### config.mk
export PLATFORM = asap7
export DESIGN_NAME = ex_muldiv_flat
export DESIGN_NICKNAME = d
export VERILOG_FILES = /design/src/rtl/ex_muldiv_pkg.sv /design/src/rtl/ex_muldiv_if.sv /design/src/rtl/ex_muldiv_step.sv /design/src/rtl/ex_muldiv.sv /design/src/flat_wrapper.sv
export SDC_FILE = /design/constraint.sdc
export NUM_CORES = 1
export LEC_CHECK = 0
export BUFFER_PORTS_ARGS = -buffer_cell BUFx2_ASAP7_75t_R
export CAP_MARGIN = 10
export CORE_ASPECT_RATIO = 2
export CORE_MARGIN = 1
export CORE_UTILIZATION = 25
export CORNER = BC
export DETAILED_ROUTE_END_ITERATION = 8
export GPL_ROUTABILITY_DRIVEN = 0
export GPL_TIMING_DRIVEN = 0
export RECOVER_POWER = 50
export SLEW_MARGIN = 20
export SYNTH_ARGS = -nofsm -noshare
export SYNTH_HDL_FRONTEND = slang
export SYNTH_SLANG_ARGS = --single-unit
### constraint.sdc
# times in ps, capacitances in fF
create_clock -name clk -period 450 [get_ports clk]
set_input_delay 45 -clock clk [delete_from_list [all_inputs] [get_ports clk]]
set_output_delay 45 -clock clk [all_outputs]
set_load 2 [all_outputs]
### src/rtl/ex_muldiv_pkg.sv
// Shared types and helpers for the RV32M multiply/divide unit (funct3 codes, FSM states, sign fix-up).
package ex_muldiv_pkg;

    localparam int XLEN  = 32;
    localparam int CNT_W = $clog2(XLEN);

    typedef enum logic [2:0] {
        F3_MUL    = 3'd0,
        F3_MULH   = 3'd1,
        F3_MULHSU = 3'd2,
        F3_MULHU  = 3'd3,
        F3_DIV    = 3'd4,
        F3_DIVU   = 3'd5,
        F3_REM    = 3'd6,
        F3_REMU   = 3'd7
    } f3_e;

    typedef enum logic [1:0] {
        S_IDLE,
        S_CALC,
        S_DONE
    } state_e;

    function automatic logic is_div(f3_e f3);
        return f3[2];
    endfunction

    function automatic logic op1_signed(f3_e f3);
        return f3 inside {F3_MULH, F3_MULHSU, F3_DIV, F3_REM};
    endfunction

    function automatic logic op2_signed(f3_e f3);
        return f3 inside {F3_MULH, F3_DIV, F3_REM};
    endfunction

    // acc holds {product} for multiplies and {remainder, quotient} for divides.
    function automatic logic [XLEN-1:0] fix_result(f3_e f3, logic [2*XLEN-1:0] acc, logic neg);
        logic [XLEN-1:0] hi;
        logic [XLEN-1:0] lo;
        logic [XLEN-1:0] prod_hi;
        hi = acc[2*XLEN-1:XLEN];
        lo = acc[XLEN-1:0];
        // High word of the 2*XLEN two's-complement negation: ~hi plus the carry out of -lo.
        prod_hi = neg ? (~hi + XLEN'(lo == '0)) : hi;
        case (f3)
            F3_MUL:                        return lo;
            F3_MULH, F3_MULHSU, F3_MULHU:  return prod_hi;
            F3_DIV, F3_DIVU:               return neg ? -lo : lo;
            default:                       return neg ? -hi : hi;
        endcase
    endfunction

endpackage

### src/rtl/ex_muldiv_if.sv
// EX-stage handshake between the pipeline (ID/EX register, hazard unit) and the RV32M unit.
interface ex_muldiv_if;
    logic                            valid_i;
    logic                            kill_i;
    logic [2:0]                      f3_i;
    logic [ex_muldiv_pkg::XLEN-1:0]  op1_i;
    logic [ex_muldiv_pkg::XLEN-1:0]  op2_i;
    logic                            stall_req_o;
    logic                            done_o;
    logic [ex_muldiv_pkg::XLEN-1:0]  result_o;

    modport master (
        output valid_i, kill_i, f3_i, op1_i, op2_i,
        input  stall_req_o, done_o, result_o
    );

    modport slave (
        input  valid_i, kill_i, f3_i, op1_i, op2_i,
        output stall_req_o, done_o, result_o
    );
endinterface

### src/rtl/ex_muldiv_step.sv
// muldiv_step: one radix-2 iteration -- shift-add for multiplies, shift-subtract-restore for divides.
module muldiv_step
    import ex_muldiv_pkg::*;
(
    input  logic                 is_div,
    input  logic [XLEN-1:0]      opb,
    input  logic [2*XLEN-1:0]    acc,
    output logic [2*XLEN-1:0]    acc_next
);

    logic [XLEN:0]   sum;
    logic [XLEN:0]   shifted;
    logic [XLEN-1:0] diff;
    logic            no_borrow;

    // NOTE: every output of a combinational block is assigned on every path, so no latch is inferred.
    always_comb begin
        sum       = {1'b0, acc[2*XLEN-1:XLEN]} + {1'b0, opb};
        shifted   = {acc[2*XLEN-1:XLEN], acc[XLEN-1]};
        no_borrow = shifted >= {1'b0, opb};
        // Partial remainder stays below the divisor, so the low XLEN bits hold the exact difference.
        diff      = shifted[XLEN-1:0] - opb;
        if (is_div) begin
            if (no_borrow) acc_next = {diff, acc[XLEN-2:0], 1'b1};
            else           acc_next = {shifted[XLEN-1:0], acc[XLEN-2:0], 1'b0};
        end else if (acc[0]) begin
            acc_next = {sum, acc[XLEN-1:1]};
        end else begin
            acc_next = {1'b0, acc[2*XLEN-1:1]};
        end
    end

endmodule

### src/rtl/ex_muldiv.sv
// ex_muldiv: iterative RV32M multiply/divide unit in EX; holds the pipeline via stall_req_o.
// Define MULDIV_FAST_MUL_EN to complete multiplies in one cycle on a combinational multiplier.
module ex_muldiv
    import ex_muldiv_pkg::*;
(
    input  logic          clk,
    input  logic          rst,
    ex_muldiv_if.slave    bus
);

    state_e             state, state_next;
    f3_e                f3_q;
    logic               neg_q;
    logic [XLEN-1:0]    opb_q;
    logic [2*XLEN-1:0]  acc_q, acc_next;
    logic [CNT_W-1:0]   count_q;
    logic [XLEN-1:0]    result_q;

    f3_e                f3_in;
    logic               s1, s2, neg_in;
    logic [XLEN-1:0]    mag1, mag2;
    logic               accept, last_step;
    logic               fast_hit;
    logic [XLEN-1:0]    fast_val;

    assign f3_in     = f3_e'(bus.f3_i);
    assign s1        = op1_signed(f3_in) & bus.op1_i[XLEN-1];
    assign s2        = op2_signed(f3_in) & bus.op2_i[XLEN-1];
    assign mag1      = s1 ? -bus.op1_i : bus.op1_i;
    assign mag2      = s2 ? -bus.op2_i : bus.op2_i;
    assign neg_in    = (f3_in == F3_REM) ? s1 : (s1 ^ s2);
    assign accept    = (state == S_IDLE) & bus.valid_i & ~bus.kill_i;
    assign last_step = count_q == CNT_W'(XLEN - 1);

`ifdef MULDIV_FAST_MUL_EN
    logic signed [2*XLEN+1:0] fast_prod;
    assign fast_prod = $signed({s1 | (op1_signed(f3_in) & bus.op1_i[XLEN-1]), bus.op1_i})
                     * $signed({s2 | (op2_signed(f3_in) & bus.op2_i[XLEN-1]), bus.op2_i});
`endif

    // Results known at acceptance: divide by zero and signed overflow (and all multiplies when fast).
    always_comb begin
        fast_hit = 1'b0;
        fast_val = '0;
        if (is_div(f3_in)) begin
            if (bus.op2_i == '0) begin
                fast_hit = 1'b1;
                fast_val = f3_in[1] ? bus.op1_i : '1;
            end else if (op1_signed(f3_in) && bus.op1_i == {1'b1, {(XLEN-1){1'b0}}}
                         && bus.op2_i == '1) begin
                fast_hit = 1'b1;
                fast_val = f3_in[1] ? '0 : bus.op1_i;
            end
        end
`ifdef MULDIV_FAST_MUL_EN
        else begin
            fast_hit = 1'b1;
            fast_val = (f3_in == F3_MUL) ? fast_prod[XLEN-1:0] : fast_prod[2*XLEN-1:XLEN];
        end
`endif
    end

    muldiv_step u_step (
        .is_div   (is_div(f3_q)),
        .opb      (opb_q),
        .acc      (acc_q),
        .acc_next (acc_next)
    );

    always_comb begin
        state_next = state;
        case (state)
            S_IDLE:  if (accept) state_next = fast_hit ? S_DONE : S_CALC;
            S_CALC:  if (last_step) state_next = S_DONE;
            S_DONE:  state_next = S_IDLE;
            default: state_next = S_IDLE;
        endcase
        if (bus.kill_i) state_next = S_IDLE;
    end

    assign bus.stall_req_o = accept | ((state == S_CALC) & ~bus.kill_i);
    assign bus.done_o      = (state == S_DONE) & ~bus.kill_i;
    assign bus.result_o    = result_q;

    // NOTE: sequential state uses non-blocking assignments so every register samples pre-edge values.
    always_ff @(posedge clk) begin
        if (rst) begin
            // NOTE: the datapath is small flops, not a memory, so clearing it on reset is cheap and deterministic.
            state    <= S_IDLE;
            f3_q     <= F3_MUL;
            neg_q    <= 1'b0;
            opb_q    <= '0;
            acc_q    <= '0;
            count_q  <= '0;
            result_q <= '0;
        end else begin
            state <= state_next;
            if (accept) begin
                f3_q    <= f3_in;
                neg_q   <= neg_in;
                opb_q   <= mag2;
                acc_q   <= {{XLEN{1'b0}}, mag1};
                count_q <= '0;
                if (fast_hit) result_q <= fast_val;
            end else if (state == S_CALC && !bus.kill_i) begin
                acc_q   <= acc_next;
                count_q <= count_q + CNT_W'(1);
                if (last_step) result_q <= fix_result(f3_q, acc_next, neg_q);
            end
        end
    end

endmodule

### src/flat_wrapper.sv
// flat-port wrapper written by rule: the top's interface ports become plain ports
module ex_muldiv_flat import ex_muldiv_pkg::*;
  (clk, rst, bus_valid_i, bus_kill_i, bus_f3_i, bus_op1_i, bus_op2_i, bus_stall_req_o, bus_done_o, bus_result_o);
  ex_muldiv_if bus_i ();
  input  logic clk;
  input  logic rst;
  input wire logic [$bits(bus_i.valid_i)-1:0] bus_valid_i;
  input wire logic [$bits(bus_i.kill_i)-1:0] bus_kill_i;
  input wire logic [$bits(bus_i.f3_i)-1:0] bus_f3_i;
  input wire logic [$bits(bus_i.op1_i)-1:0] bus_op1_i;
  input wire logic [$bits(bus_i.op2_i)-1:0] bus_op2_i;
  output wire logic [$bits(bus_i.stall_req_o)-1:0] bus_stall_req_o;
  output wire logic [$bits(bus_i.done_o)-1:0] bus_done_o;
  output wire logic [$bits(bus_i.result_o)-1:0] bus_result_o;
  assign bus_i.valid_i = bus_valid_i;
  assign bus_i.kill_i = bus_kill_i;
  assign bus_i.f3_i = bus_f3_i;
  assign bus_i.op1_i = bus_op1_i;
  assign bus_i.op2_i = bus_op2_i;
  assign bus_stall_req_o = bus_i.stall_req_o;
  assign bus_done_o = bus_i.done_o;
  assign bus_result_o = bus_i.result_o;
  ex_muldiv u_core (.clk(clk), .rst(rst), .bus(bus_i));
endmodule
**Word-level counts from Yosys, hierarchy flattened**

Cells that the tools add are included.

- Output and inout port bits: 34
- Flip-flop bits (word level): 139
- Input port bits: 71

- Reduce and logical (&&, ||, !) cells: 18
- Mux-type cells: 28
- Add/sub/neg operators: 8
- Magnitude comparators: 1
- Eq/ne operators: 17
- Bitwise gates (word level): 10

Operators by type and width:

| kind | count |
|---|---|
| $mux W32 | 16 |
| $mux W64 | 3 |
| $neg A32 Y32 | 4 |
| $pmux W32 S3 | 1 |
| $eq A32 B32 Y1 const B | 2 |
| $logic_not A32 Y1 | 2 |
| $add A32 B32 Y33 | 1 |
| $ge A33 B32 Y1 | 1 |
| $add A32 B1 Y32 | 1 |
| $not A32 Y32 | 1 |
| $sub A32 B32 Y32 | 1 |
| $eq A3 B3 Y1 const B | 4 |
| $eq A3 B2 Y1 const B | 3 |
| $and A1 B1 Y1 | 6 |
| $eq A3 B1 Y1 const B | 2 |
| $mux W2 | 3 |
| $reduce_or A2 Y1 | 3 |
| $add A5 B1 Y5 const B | 1 |
| $eq A5 B5 Y1 const B | 1 |
| $mux W1 | 4 |
| $ne A2 B1 Y1 const B | 2 |
| $pmux W2 S2 | 1 |
| $reduce_bool A2 Y1 | 2 |
| $reduce_bool A4 Y1 | 1 |
| other kinds (14) | 16 |

**Longest topological paths before layout**

Gate-level depths: netlist of run 1.

- Depth in word-level cells: 10
- Gate-level depth with buffers: 19

**By module**

A second synthesis of run 1 with hierarchy kept.

- Cell total of the unflattened synthesis: 2505
- Area total of the unflattened synthesis: 281.598 µm²

By module, submodules not included:

| module | times used | area an instance (µm²) | cells each |
|---|---|---|---|
| ex_muldiv | 1 | 166.008 | 1433 |
| muldiv_step | 1 | 115.590 | 1072 |

**Least setup slack after synthesis of run 1**

OpenSTA, ideal clock, no wires.

- Path kind: input -> register
- Start: input bus_op2_i[4]
- End: register u_core.result_q[30], in the netlist u_core.bus.result_o[30]
- Setup slack: -53.8 ps
- Library setup time: 10.1 ps
- Arrival: 493.7 ps
- Data required time: 439.9 ps
- Stages: 16
- Cells stage by stage: OR5x1 -> OR4x1 -> OR5x1 -> OR3x1 -> OR5x1 -> OR3x1 -> OR3x1 -> OR5x1 -> OA21x2 -> OR3x1 -> AND2x2 -> BUFx6f -> AO21x1 -> AO221x1 -> AO21x1 -> OA211x2

- Longest elaborated chain between the ends: 7

Ends and longest elaborated chain:

| item | line | text |
|---|---|---|
| start: declaration | flat_wrapper.sv:11 | `input wire logic [$bits(bus_i.op2_i)-1:0] bus_op2_i;` |
| $eq A32 B32 Y1 | ex_muldiv.sv:50 | `&& bus.op2_i == '1) begin` |
| $logic_and A1 B1 Y1 | ex_muldiv.sv:50 |  |
| $mux W1 or $mux W32 (tied branches) | ex_muldiv.sv:49 | `end else if (op1_signed(f3_in) && bus.op1_i == {1'b1, {(XLEN-1){1'b0}}}` |
| $mux W1 or $mux W32 (tied branches) | ex_muldiv.sv:46 | `if (bus.op2_i == '0) begin` |
| $mux W1 or $mux W32 (tied branches) | ex_muldiv.sv:45 | `if (is_div(f3_in)) begin` |
| $ne A2 B2 Y1 (no source line) or $mux W32 (tied branches) | n/a |  |
| $reduce_and A3 Y1 (no source line) or $mux W32 (tied branches) | n/a |  |
| end signal: assignment | ex_muldiv.sv:104 | `if (fast_hit) result_q <= fast_val;` |
| end signal: assignment | ex_muldiv.sv:108 | `if (last_step) result_q <= fix_result(f3_q, acc_next, neg_q);` |
| end: declaration | ex_muldiv.sv:17 | `logic [XLEN-1:0] result_q;` |

Several ways; a longest one is shown, not always the timed one. The select of a mux whose other input is x is not followed.
A chain may end at the register's enable or synchronous reset.

**Worst setup path in the final report of run 1**

- Start: register u_core.acc_q[36]
- End: register u_core.result_q[26], in the netlist u_core.bus.result_o[26]

- Longest elaborated chain between the ends: 10

Ends and longest elaborated chain:

| item | line | text |
|---|---|---|
| start: declaration | ex_muldiv.sv:15 | `logic [2*XLEN-1:0] acc_q, acc_next;` |
| start signal: assignment | ex_muldiv.sv:102 | `acc_q <= {{XLEN{1'b0}}, mag1};` |
| start signal: assignment | ex_muldiv.sv:106 | `acc_q <= acc_next;` |
| $ge A33 B32 Y1 (tied with other cells) | ex_muldiv_step.sv:20 | `no_borrow = shifted >= {1'b0, opb};` |
| $mux W64 (on tied branches) | ex_muldiv_step.sv:24, ex_muldiv_step.sv:26 |  |
| $mux W64 * | ex_muldiv_step.sv:23 | `if (is_div) begin` |
| $logic_not A32 Y1 or $not A32 Y32 (tied branches) | ex_muldiv_pkg.sv:44 | `prod_hi = neg ? (~hi + XLEN'(lo == '0)) : hi;` |
| $add A32 B1 Y32 | ex_muldiv_pkg.sv:44 |  |
| $mux W32 | ex_muldiv_pkg.sv:44 |  |
| $pmux W32 S3 * | ex_muldiv_pkg.sv:45 | `case (f3)` |
| $mux W32 * | ex_muldiv.sv:108 |  |
| $mux W32 * | ex_muldiv.sv:105 | `end else if (state == S_CALC && !bus.kill_i) begin` |
| $mux W32 * | ex_muldiv.sv:98 | `if (accept) begin` |

Mark *: on every way between the ends. The rest lies on a longest branch, timed or not. The select of a mux whose other input is x is not followed.

==> implementation parameters, run 1 <==
Parameter                              Value

Status
  Status ... finished, violations left
  Violated checks ... negative setup slack

Place
  Half-perimeter wire length after placement ... 9023 um
  Worst slack at placement ... -126.9 ps
  Cells after DPL ... 2805
  Number of buffers added on ports ... 102

Die
  Placeable core region ... 1095 um^2
  Initial core utilization ... 25.25%
  DIE HEIGHT ... 49.03 um
  Floorplan die area ... 1251 um^2
  FP Rows ... 173
  Num ports ... 105
  Chip Width ... 25.51 um

Synth
  Synth Net Count ... 2430
  Post-synth design cell area ... 276.4 um^2
  Yosys Warn Count ... 1
  Sequential fraction of the synthesis area ... 14.66%
  Cell variety after synth ... 41
  Synthesis-stage register bit count ... 139
  Ys async rst share ... 0%
  Top_reg_cell synth ... DFFHQNx1_ASAP7_75t_R
  Synthesized area per cell ... 0.1173 um^2
  Synthesized instance count ... 2357

STA
  Worst slew pin tran ... 95.71 ps
  Worst Clk Skew ... 7.376 ps
  Post-layout min period ... 486.3 ps
  Final hold violation count ... 0
  Max-slew violations ... 0
  Headroom to the max-slew limit ... 70.09%
  Setup TNS ... -654.8 ps
  Unrepaired setup endpoints after global routing ... yes
  Worst-case setup margin in the final layout ... -36.34 ps
  Maximum achievable frequency ... 2.056 GHz
  Post-route fraction of the period consumed by the critical path ... 108.1%
  Hold slack final ... 18.77 ps
  Setup-failing EPs final ... 29

Global route
  Residual overflow from global routing ... 0
  Wire length of the first global-routing pass ... 14500 um
  Number of global-route vias before repair ... 22200
  Maximum number of pins on one net before global-route repair ... 17
  Overall Global Routing Usage ... 10.02%

Cells and area
  Layout Cells excl Fill ... 2916
  Fraction of layout cells with a size suffix above 1 ... 53.04%
  Area Overhead vs Synth ... 14.16%
  Diodes inserted ... 0
  Final layout net count ... 2631
  Commonest non-fill, non-tap cells in the layout ... BUFx2_ASAP7_75t_R, NAND2x1_ASAP7_75t_R, AND2x2_ASAP7_75t_R
  Commonest non-fill, non-tap cell in the layout ... BUFx2_ASAP7_75t_R

Route
  1st-iter DRT viols ... 491
  Drt drc ... 0
  Routed wire length per instance ... 3.697 um
  Routed M3 length ... 6247 um
  Overall routed net length ... 10780 um
  Avg Vias per Cell ... 8.444
  Wire length on M2 ... 2806 um
  M4 Wirelength ... 623 um
  Detail Route Antenna Nets ... 0
  Drt first pass iters ... 4
  Total via count in the routed design ... 24620

CTS
  Total CTS buffers ... 17
  H-tree depth ... 4
  Clock insertion delay at the later pin of the skew report ... 58 ps
  Buffer type at the clock tree root ... BUFx16f_ASAP7_75t_R
  Deepest clock path buffer count ... 2
  Number of clock sinks seen by CTS ... 139
  Clock input transition at the sequential cells of the worst setup and hold paths ... 12 ps
  TritonCTS clock tree ... done

Worst setup path
  Arrival time worst endpoint ... 537 ps
  Path depth of the worst reg2reg path ... 21
  Startpoint-to-endpoint class of the critical path ... reg -> reg
  Worst Path Max Fanout ... 8
  Crit path capture type ... flop
  Kind of start point of the critical path ... flop
  Required arrival time at the worst endpoint ... 501 ps

Flow run
  Max-cap violation count ... 0

Pwr
  Standby leakage power ... 238.7 nW
  IR drop worst, VDD ... 0.004096 V
  Power density over the cells ... 7719 nW/um^2

Min path
  Path class of the lowest-slack min-delay path ... in -> reg
  Instance count along the most critical hold path ... 3
## final timing paths
kind                     startpoint                      end  slack (ps)
max                u_core.acc_q[36]  u_core.bus.result_o[26]         -36
min                   bus_op1_i[22]         u_core.acc_q[22]          19
max reg2reg        u_core.acc_q[36]  u_core.bus.result_o[26]         -36
min reg2reg  u_core.bus.result_o[9]   u_core.bus.result_o[9]          41
## power by group
part	leakage [nW]	internal, mW	total [mW]	switching, mW
Clock	9.92	0.630	0.877	0.247
Sequential	22.9	0.494	0.518	0.0239
Combinational	206	0.514	1.04	0.527
## cells in the mapped netlist, types with 13 or more instances
master	count	area share (%)
AND2x2_ASAP7_75t_R	180	5.7
AND3x1_ASAP7_75t_R	103	3.3
AND4x1_ASAP7_75t_R	56	2.1
AO21x1_ASAP7_75t_R	173	5.5
AO221x1_ASAP7_75t_R	40	2.1
AO22x1_ASAP7_75t_R	24	1.1
AO31x2_ASAP7_75t_R	13	1.1
AO32x1_ASAP7_75t_R	23	0.97
AOI211x1_ASAP7_75t_R	64	4.1
AOI21x1_ASAP7_75t_R	35	1.5
AOI221x1_ASAP7_75t_R	14	1.0
BUFx2_ASAP7_75t_R	189	5.0
DFFHQNx1_ASAP7_75t_R	139	15
INVx1_ASAP7_75t_R	129	2.0
MAJx2_ASAP7_75t_R	29	1.4
NAND2x1_ASAP7_75t_R	181	5.7
NOR2x1_ASAP7_75t_R	58	1.8
NOR3x1_ASAP7_75t_R	13	0.75
OA211x2_ASAP7_75t_R	171	7.2
OA21x2_ASAP7_75t_R	133	4.9
OA22x2_ASAP7_75t_R	17	0.90
OAI21x1_ASAP7_75t_R	46	1.9
OAI22x1_ASAP7_75t_R	13	0.69
OR2x2_ASAP7_75t_R	92	2.9
OR3x1_ASAP7_75t_R	81	2.6
OR4x1_ASAP7_75t_R	29	1.1
OR5x1_ASAP7_75t_R	13	0.55
XNOR2x2_ASAP7_75t_R	171	9.9
XOR2x2_ASAP7_75t_R	64	3.7
## repair_timing
item	CTS	global route
cloned	3	0
setup buffers	65	16
hold buffers	1	0
setup endpoints to repair	32	32
hold endpoints to repair	1	0
resized for setup	91	27
pin swaps	70	36
## per-stage QoR
step / utilization [%] / power [mW] / cell area (um^2)
2_1_floorplan: - / 1.326 / 277.2
3_3_place_gp: 26.93 / 1.492 / 294.7
3_5_place_dp: 26.93 / 1.493 / 294.7
4_1_cts: 28.63 / 2.415 / 313.4
5_1_grt: 28.83 / 2.477 / 315.6
6_report: 28.83 / 2.436 / 315.6
## flip-flops by register name, summed over array words and instances (netlist names)
| register | cells |
|---|---|
| u_core.acc_q | 64 |
| u_core.state | 2 |
| u_core.bus.result_o | 32 |
| u_core.neg_q | 1 |
| u_core.opb_q | 32 |
| u_core.count_q | 5 |
| u_core.f3_q | 3 |
## layout make-up
class / instances / area (um^2)
Clock buffer: 25 / 9.331
Inverter: 129 / 5.803
Buffer: 188 / 15.32
Fill cell: 5060 / 779.1
Sequential cell: 139 / 40.59
Timing Repair Buffer: 187 / 15.79
Clock inverter: 6 / 0.4811
Multi-Input combinational cell: 1896 / 218.2
Tap cell: 346 / 10.09
## cell families (layout without fill, tap and decap cells)
| group | after synthesis | in the layout | share of synthesized area (%) |
|---|---|---|---|
| AOI/OAI and AO/OA | 804 | 804 | 35.57 |
| and+or+nand+nor | 826 | 826 | 27.44 |
| buffers and inverters | 322 | 535 | 7.173 |
| DFF | 139 | 139 | 14.66 |
| adders and majority gates | 31 | 31 | 1.524 |
| xor gates and xnor gates | 235 | 235 | 13.63 |
## layer usage
layer / vias to the layer above / share of wire (%) / track usage (%)
M6: 20 / 0.056 / 0.01001
M5: 24 / 9.2 / 6.123
M2: 13880 / 26 / 14.37
M4: 402 / 5.8 / 1.916
M1: 8959 / - / -
M3: 1343 / 58 / 24.99
M7: - / 0.95 / 0.6972
## critical path, stage by stage (launching register included)
cell,delay (ps)
DFFHQNx1_ASAP7_75t_R,39
BUFx6f_ASAP7_75t_R,15
XNOR2x2_ASAP7_75t_R,24
AND4x1_ASAP7_75t_R,23
OA31x2_ASAP7_75t_R,26
OA21x2_ASAP7_75t_R,21
AOI221x1_ASAP7_75t_R,24
BUFx3_ASAP7_75t_R,24
AOI221x1_ASAP7_75t_R,14
BUFx6f_ASAP7_75t_R,18
BUFx12f_ASAP7_75t_R,15
OR4x1_ASAP7_75t_R,15
OA211x2_ASAP7_75t_R,22
AND4x2_ASAP7_75t_R,34
BUFx6f_ASAP7_75t_R,17
AND4x2_ASAP7_75t_R,31
BUFx6f_ASAP7_75t_R,15
AO31x2_ASAP7_75t_R,19
AND2x2_ASAP7_75t_R,17
XNOR2x2_ASAP7_75t_R,24
AO21x1_ASAP7_75t_R,14
AO21x1_ASAP7_75t_R,15
Power figures use the tool's default switching activity.
==> inputs of run 2 (changes only) <==
--- a/config.mk
+++ b/config.mk
@@ -15,7 +15,10 @@
 export GPL_ROUTABILITY_DRIVEN = 0
 export GPL_TIMING_DRIVEN = 0
 export RECOVER_POWER = 50
+export SETUP_SLACK_MARGIN = 30.0
 export SLEW_MARGIN = 20
 export SYNTH_ARGS = -nofsm -noshare
 export SYNTH_HDL_FRONTEND = slang
+export SYNTH_HIERARCHICAL = 1
+export SYNTH_MINIMUM_KEEP_SIZE = 0
 export SYNTH_SLANG_ARGS = --single-unit
==> implementation parameters, run 2 <==
Parameter                              Value

Status
  Status ... finished, violations left
  Violated checks ... negative setup slack

CTS
  Clock insertion delay at the later pin of the skew report ... 64 ps
  Clock input transition at the sequential cells of the worst setup and hold paths ... 14 ps
  Buffer type at the clock tree root ... BUFx16f_ASAP7_75t_R
  Number of clock sinks seen by CTS ... 139
  TritonCTS clock tree ... done
  Total CTS buffers ... 17
  Deepest clock path buffer count ... 2
  H-tree depth ... 4

Cells and area
  Commonest non-fill, non-tap cells in the layout ... BUFx2_ASAP7_75t_R, INVx1_ASAP7_75t_R, AND2x2_ASAP7_75t_R
  Area Overhead vs Synth ... 16.03%
  Top register by number of flip-flops ... u_core/acc_q
  Max reg flops ... 64
  Layout Cells excl Fill ... 3148
  Final core utilization ... 29.24%
  Commonest non-fill, non-tap cell in the layout ... BUFx2_ASAP7_75t_R
  Fraction of layout cells with a size suffix above 1 ... 51.07%
  Post-route cell area ... 326.7 um^2
  Final layout net count ... 2858
  Diodes inserted ... 0

Worst setup path
  Required arrival time at the worst endpoint ... 500 ps
  Worst Path Max Fanout ... 10
  Most frequent CP cell ... BUFx6f_ASAP7_75t_R
  Startpoint-to-endpoint class of the critical path ... reg -> reg
  Kind of start point of the critical path ... flop
  CP max stage cell ... DFFHQNx1_ASAP7_75t_R
  Launch point of the critical path ... u_core/opb_q[26]
  Arrival time worst endpoint ... 602 ps
  Longest individual stage delay on the worst path ... 43 ps
  Crit path capture type ... flop
  Critical-path cell list ... INVx2 > BUFx6f > XNOR2x2 > AND4x2 > AND4x1 > AND4x2 > AOI211x1 > OA21x2 > AND3x2 > BUFx6f > BUFx6f > NOR2x1 > AOI221x1 > OR4x1 > OR4x2 > OR4x2 > OAI21x1 > AO33x2 > AO211x2 > AO211x2
  Startpoint of the lowest-slack register-to-register path ... u_core/opb_q[26]
  Reg-to-reg slack, setup ... -102 ps

Synth
  Leading post-synthesis cells by cell area ... DFFHQNx1_ASAP7_75t_R, XNOR2x2_ASAP7_75t_R, OA211x2_ASAP7_75t_R
  Post-synth design cell area ... 281.6 um^2
  Cell variety after synth ... 54
  Synthesized instance count ... 2505
  Most frequent cell after synthesis ... INVx1_ASAP7_75t_R
  Synthesis-stage register bit count ... 139
  Yosys Warn Count ... 34
  Synthesized area per cell ... 0.1124 um^2
  Most frequent cells after synthesis ... INVx1_ASAP7_75t_R, AND2x2_ASAP7_75t_R, AO21x1_ASAP7_75t_R, OA211x2_ASAP7_75t_R, NAND2x1_ASAP7_75t_R
  Sequential fraction of the synthesis area ... 14.39%
  Synth Net Count ... 2578
  Cell accounting for the most synthesized area ... DFFHQNx1_ASAP7_75t_R
  Ys async rst share ... 0%
  Area share of the leading cell type in the synthesized netlist ... 14.39%
  Top_reg_cell synth ... DFFHQNx1_ASAP7_75t_R

Global route
  Residual overflow from global routing ... 0
  M3 layer usage reported by global route ... 26.57%
  M4 Usage GRT ... 1.466%
  Overall Global Routing Usage ... 10.67%
  Busiest layer in global routing ... M3
  GRT M2 Usage ... 12.54%
  Maximum number of pins on one net before global-route repair ... 18
  Wire length of the first global-routing pass ... 15650 um
  Number of global-route vias before repair ... 23590

Die
  Initial core utilization ... 25.20%
  FP Rows ... 175
  Placeable core region ... 1118 um^2
  Floorplan die area ... 1273 um^2
  DIE HEIGHT ... 49.46 um
  Num ports ... 105
  Chip Width ... 25.73 um

Pwr
  Standby leakage power ... 252.2 nW
  IR drop worst, VDD ... 0.003305 V
  Power density over the cells ... 7296 nW/um^2
  Total power draw ... 2.384 mW

Min path
  Path class of the lowest-slack min-delay path ... in -> reg
  Start point of the worst min-delay path ... bus_op1_i[18]

STA
  Post-layout min period ... 551.9 ps
  Post-route fraction of the period consumed by the critical path ... 122.6%
  Hold slack final ... 18.67 ps
  Unrepaired setup endpoints after global routing ... yes
  Worst slew pin tran ... 90.50 ps
  Headroom to the max-slew limit ... 71.72%
  Worst Clk Skew ... 17.11 ps
  Maximum achievable frequency ... 1.812 GHz
  Max-slew violations ... 0
  Setup-failing EPs final ... 32
  Worst-case setup margin in the final layout ... -101.9 ps
  Final hold violation count ... 0

Route
  1st-iter DRT viols ... 573
  Routed M3 length ... 6658 um
  Total via count in the routed design ... 25820
  Avg Vias per Cell ... 8.200
  M4 Wirelength ... 555 um
  Overall routed net length ... 11660 um
  Wire length on M2 ... 2535 um
  Drt drc ... 0
  Detail Route Antenna Nets ... 0
  Routed wire length per instance ... 3.703 um
  Drt first pass iters ... 5

Place
  Cells after DPL ... 2956
  Number of buffers added on ports ... 101
  Half-perimeter wire length after placement ... 9879 um
  Cell area after placement ... 299.5 um^2

Flow run
  Max-cap violation count ... 0
run 2: what timing repair did:
item / CTS / global route
hold buffers: 48 / 0
pin swaps: 37 / 40
setup buffers: 66 / 44
setup endpoints to repair: 60 / 34
resized for setup: 85 / 29
cloned: 2 / 0
hold endpoints to repair: 38 / 0
run 2: through the flow:
stage / worst slack [ps] / setup TNS (ps)
after global placement: -189.9 / -4658
after floorplan: -53.49 / -1139
final: -101.9 / -2524
after CTS: -103.9 / -2759
after global routing: -105.6 / -2685
after detailed placement: -189.0 / -4617
run 2: kinds of logic after synthesis:
family | after synthesis | share of synthesized area, %
buffers and inverters | 461 | 10.04
flip-flops | 139 | 14.39
AO/OA/AOI/OAI | 796 | 34.00
AND/OR/NAND/NOR | 880 | 28.85
XOR/XNOR | 191 | 10.89
adder cells (fa/ha/maj) | 38 | 1.823
run 2: path summary, 6_finish.rpt:
check / to / cells past startpoint
worst max-delay path: u_core/bus.result_o[31] / 20
worst min register to register: u_core/count_q[4] / 2
worst max register to register: u_core/bus.result_o[31] / 20
worst min-delay path: u_core/acc_q[18] / 3
run 2: critical path, delay by kind of cell (launching register included):
kind	cells	cell delay, ps
flip-flops	1	43
buffers and inverters	4	68
AND/OR/NAND/NOR	8	231
AO/OA/AOI/OAI	7	150
XOR/XNOR	1	23
run 2: power by group:
group | internal [mW] | leakage [nW] | switching [mW]
Combinational | 0.493 | 220 | 0.552
Sequential | 0.492 | 22.8 | 0.0108
Clock | 0.538 | 9.39 | 0.298
run 2: area by class of cell:
cell class                      count  area, um^2
Fill cell                        5091       790.8
Multi-Input combinational cell   1905       213.7
Sequential cell                   139       40.55
Timing Repair Buffer              261       21.51
Buffer                            199       17.99
Inverter                          262       11.90
Tap cell                          350       10.21
Clock buffer                       17       7.319
Clock inverter                     15       3.572
run 2: per-layer routing:
layer / part of all wire (%) / up-vias
M3: 57 / 1569
M4: 4.8 / 515
M6: 0.086 / 22
M5: 15 / 18
M7: 1.7 / -
M2: 22 / 14240
M1: - / 9447
==> inputs of run 3 (changes only) <==
--- a/config.mk
+++ b/config.mk
@@ -6,7 +6,6 @@
 export NUM_CORES = 1
 export LEC_CHECK = 0
 export BUFFER_PORTS_ARGS = -buffer_cell BUFx2_ASAP7_75t_R
-export CAP_MARGIN = 10
 export CORE_ASPECT_RATIO = 2
 export CORE_MARGIN = 1
 export CORE_UTILIZATION = 25
@@ -14,6 +13,7 @@
 export DETAILED_ROUTE_END_ITERATION = 8
 export GPL_ROUTABILITY_DRIVEN = 0
 export GPL_TIMING_DRIVEN = 0
+export PLACE_DENSITY = 0.46
 export RECOVER_POWER = 50
 export SETUP_SLACK_MARGIN = 30.0
 export SLEW_MARGIN = 20
==> implementation parameters, run 3 (same netlist as run 2, synthesis figures left out) <==
Parameter                              Value

CTS
  Clock insertion delay at the later pin of the skew report ... 59 ps
  H-tree depth ... 4
  TritonCTS clock tree ... done
  Clock input transition at the sequential cells of the worst setup and hold paths ... 11 ps
  Buffer type at the clock tree root ... BUFx16f_ASAP7_75t_R
  Number of clock sinks seen by CTS ... 139
  Total CTS buffers ... 17
  Deepest clock path buffer count ... 2

Pwr
  Total power draw ... 2.420 mW
  Standby leakage power ... 246.5 nW
  Power density over the cells ... 7577 nW/um^2
  IR drop worst, VDD ... 0.004570 V

Worst setup path
  Arrival time worst endpoint ... 612 ps
  Top Family by Delay on Critical Path ... simple AND/OR/NAND/NOR gates
  Number of buffer and inverter stages on the critical path ... 4
  Reg-to-reg slack, setup ... -112 ps
  Startpoint of the lowest-slack register-to-register path ... u_core/opb_q[28]
  CP max stage cell ... OR4x2_ASAP7_75t_R
  Critical-path cell list ... INVx2 > BUFx6f > XNOR2x2 > AND4x2 > AND4x1 > AND4x2 > AOI211x1 > OA21x2 > AND3x4 > BUFx6f > OA211x2 > AO221x1 > BUFx3 > OR5x1 > OR4x2 > OR4x2 > OAI21x1 > AO33x2 > AO211x2 > AO211x2
  Worst reg2reg path endpoint ... u_core/bus.result_o[31]
  Worst Path Max Fanout ... 5
  Crit path capture type ... flop
  Path depth of the worst reg2reg path ... 20
  Launch point of the critical path ... u_core/opb_q[28]
  Required arrival time at the worst endpoint ... 499 ps
  Kind of start point of the critical path ... flop
  Longest individual stage delay on the worst path ... 42 ps
  Startpoint-to-endpoint class of the critical path ... reg -> reg

Cells and area
  Final layout net count ... 2774
  Max reg flops ... 64
  Post-route cell area ... 319.4 um^2
  Area Overhead vs Synth ... 13.43%
  Fraction of layout cells with a size suffix above 1 ... 49.65%
  Top register by number of flip-flops ... u_core/acc_q
  Commonest non-fill, non-tap cell in the layout ... INVx1_ASAP7_75t_R
  Commonest non-fill, non-tap cells in the layout ... INVx1_ASAP7_75t_R, BUFx2_ASAP7_75t_R, AND2x2_ASAP7_75t_R
  Layout Cells excl Fill ... 3063
  Diodes inserted ... 0

STA
  Maximum achievable frequency ... 1.779 GHz
  Setup-failing EPs final ... 32
  Worst slew pin tran ... 92.17 ps
  Max-slew violations ... 0
  Worst Clk Skew ... 10.66 ps
  Headroom to the max-slew limit ... 71.20%
  Post-layout min period ... 562.3 ps
  Post-route fraction of the period consumed by the critical path ... 124.9%
  Unrepaired setup endpoints after global routing ... yes
  Setup TNS ... -2841 ps
  Final hold violation count ... 0
  Worst-case setup margin in the final layout ... -112.3 ps

Die
  Num ports ... 105
  Floorplan die area ... 1273 um^2
  Chip Width ... 25.73 um
  DIE HEIGHT ... 49.46 um
  Initial core utilization ... 25.20%
  Placeable core region ... 1118 um^2
  FP Rows ... 175

Status
  Violated checks ... negative setup slack
  Status ... finished, violations left

Min path
  Instance count along the most critical hold path ... 3
  Start point of the worst min-delay path ... bus_op2_i[12]
  Worst Hold End ... u_core/opb_q[12]
  Path class of the lowest-slack min-delay path ... in -> reg

Place
  Half-perimeter wire length after placement ... 10230 um
  Number of buffers added on ports ... 101
  Cell area after placement ... 299.5 um^2
  Cells after DPL ... 2956

Route
  Drt drc ... 0
  Routed wire length per instance ... 3.953 um
  Total via count in the routed design ... 25180
  Drt first pass iters ... 4
  Overall routed net length ... 12110 um
  Avg Vias per Cell ... 8.220
  Detail Route Antenna Nets ... 0
  1st-iter DRT viols ... 496

Global route
  Wire length of the first global-routing pass ... 16160 um
  Overall Global Routing Usage ... 11.13%
  Residual overflow from global routing ... 0
  Maximum number of pins on one net before global-route repair ... 17
  Number of global-route vias before repair ... 22710

Flow run
  Max-cap violation count ... 0
==> run 3: cell count changes in the layout (fill, tap and decap cells not counted), sizes merged <==
cell     previous run  this run
CKINVDC             8         1
OA21              143       144
BUF               477       398
==> run 3: per-layer routing <==
metal / GRT usage (%) / wire [um] / share of wire [%]
M7: 0.5296 / 68 / 0.56
M4: 1.219 / 385 / 3.2
M2: 15.38 / 3172 / 26
M6: 0.004831 / 1 / 0.0083
M5: 6.523 / 1039 / 8.6
M3: 29.50 / 7439 / 61
==> run 3: worst max-delay path by stage <==
stage	endpoint	slack, ps	cells after the start
after floorplan	u_core/bus.result_o[31]	-53	20
after global placement	u_core/bus.result_o[31]	-203	20
after detailed placement	u_core/bus.result_o[31]	-201	20
after CTS	u_core/bus.result_o[31]	-118	20
after global routing	u_core/bus.result_o[31]	-121	20
final	u_core/bus.result_o[31]	-112	20
==> run 3: worst reg2reg max path, stage by stage, from the launching register on <==
cell	delay [ps]
DFFHQNx1_ASAP7_75t_R	38
INVx2_ASAP7_75t_R	13
BUFx6f_ASAP7_75t_R	20
XNOR2x2_ASAP7_75t_R	25
AND4x2_ASAP7_75t_R	37
AND4x1_ASAP7_75t_R	33
AND4x2_ASAP7_75t_R	32
AOI211x1_ASAP7_75t_R	14
OA21x2_ASAP7_75t_R	27
AND3x4_ASAP7_75t_R	26
BUFx6f_ASAP7_75t_R	15
OA211x2_ASAP7_75t_R	23
AO221x1_ASAP7_75t_R	23
BUFx3_ASAP7_75t_R	14
OR5x1_ASAP7_75t_R	40
OR4x2_ASAP7_75t_R	43
OR4x2_ASAP7_75t_R	39
OAI21x1_ASAP7_75t_R	11
AO33x2_ASAP7_75t_R	23
AO211x2_ASAP7_75t_R	25
AO211x2_ASAP7_75t_R	32
==> run 3: layout make-up <==
class | instances | area (um^2)
inverter | 262 | 11.80
sequential | 139 | 40.55
clock inverter | 8 | 1.006
tap | 350 | 10.21
clock buffer | 23 | 9.171
multi-input combinational | 1906 | 214.3
fill | 5446 | 798.1
timing repair buffer | 176 | 14.62
buffer | 199 | 17.76
==> run 3: where the power goes <==
part | switching [mW] | internal, mW
Sequential | 0.0109 | 0.493
Combinational | 0.551 | 0.480
Clock | 0.252 | 0.633
Total | 0.814 | 1.61
==> run 3: what timing repair did <==
| action | 4_1_cts | 5_1_grt |
|---|---|---|
| gates cloned | 2 | 0 |
| hold buffers | 2 | 0 |
| pin swaps | 51 | 39 |
| hold endpoints to repair | 2 | 0 |
| gates resized for setup | 84 | 21 |
| setup buffers | 58 | 14 |
| setup endpoints to repair | 60 | 38 |
==> run 3: through the flow <==
stage | hold WS, ps | util, % | setup slack [ps]
CTS | 0.9449 | 28.40 | -117.9
finish | 14.04 | 28.58 | -112.3
floorplan | 43.94 | - | -53.49
global placement | 44.98 | 26.80 | -202.6
detailed placement | 45.13 | 26.80 | -201.1
global route | 11.34 | 28.58 | -120.7
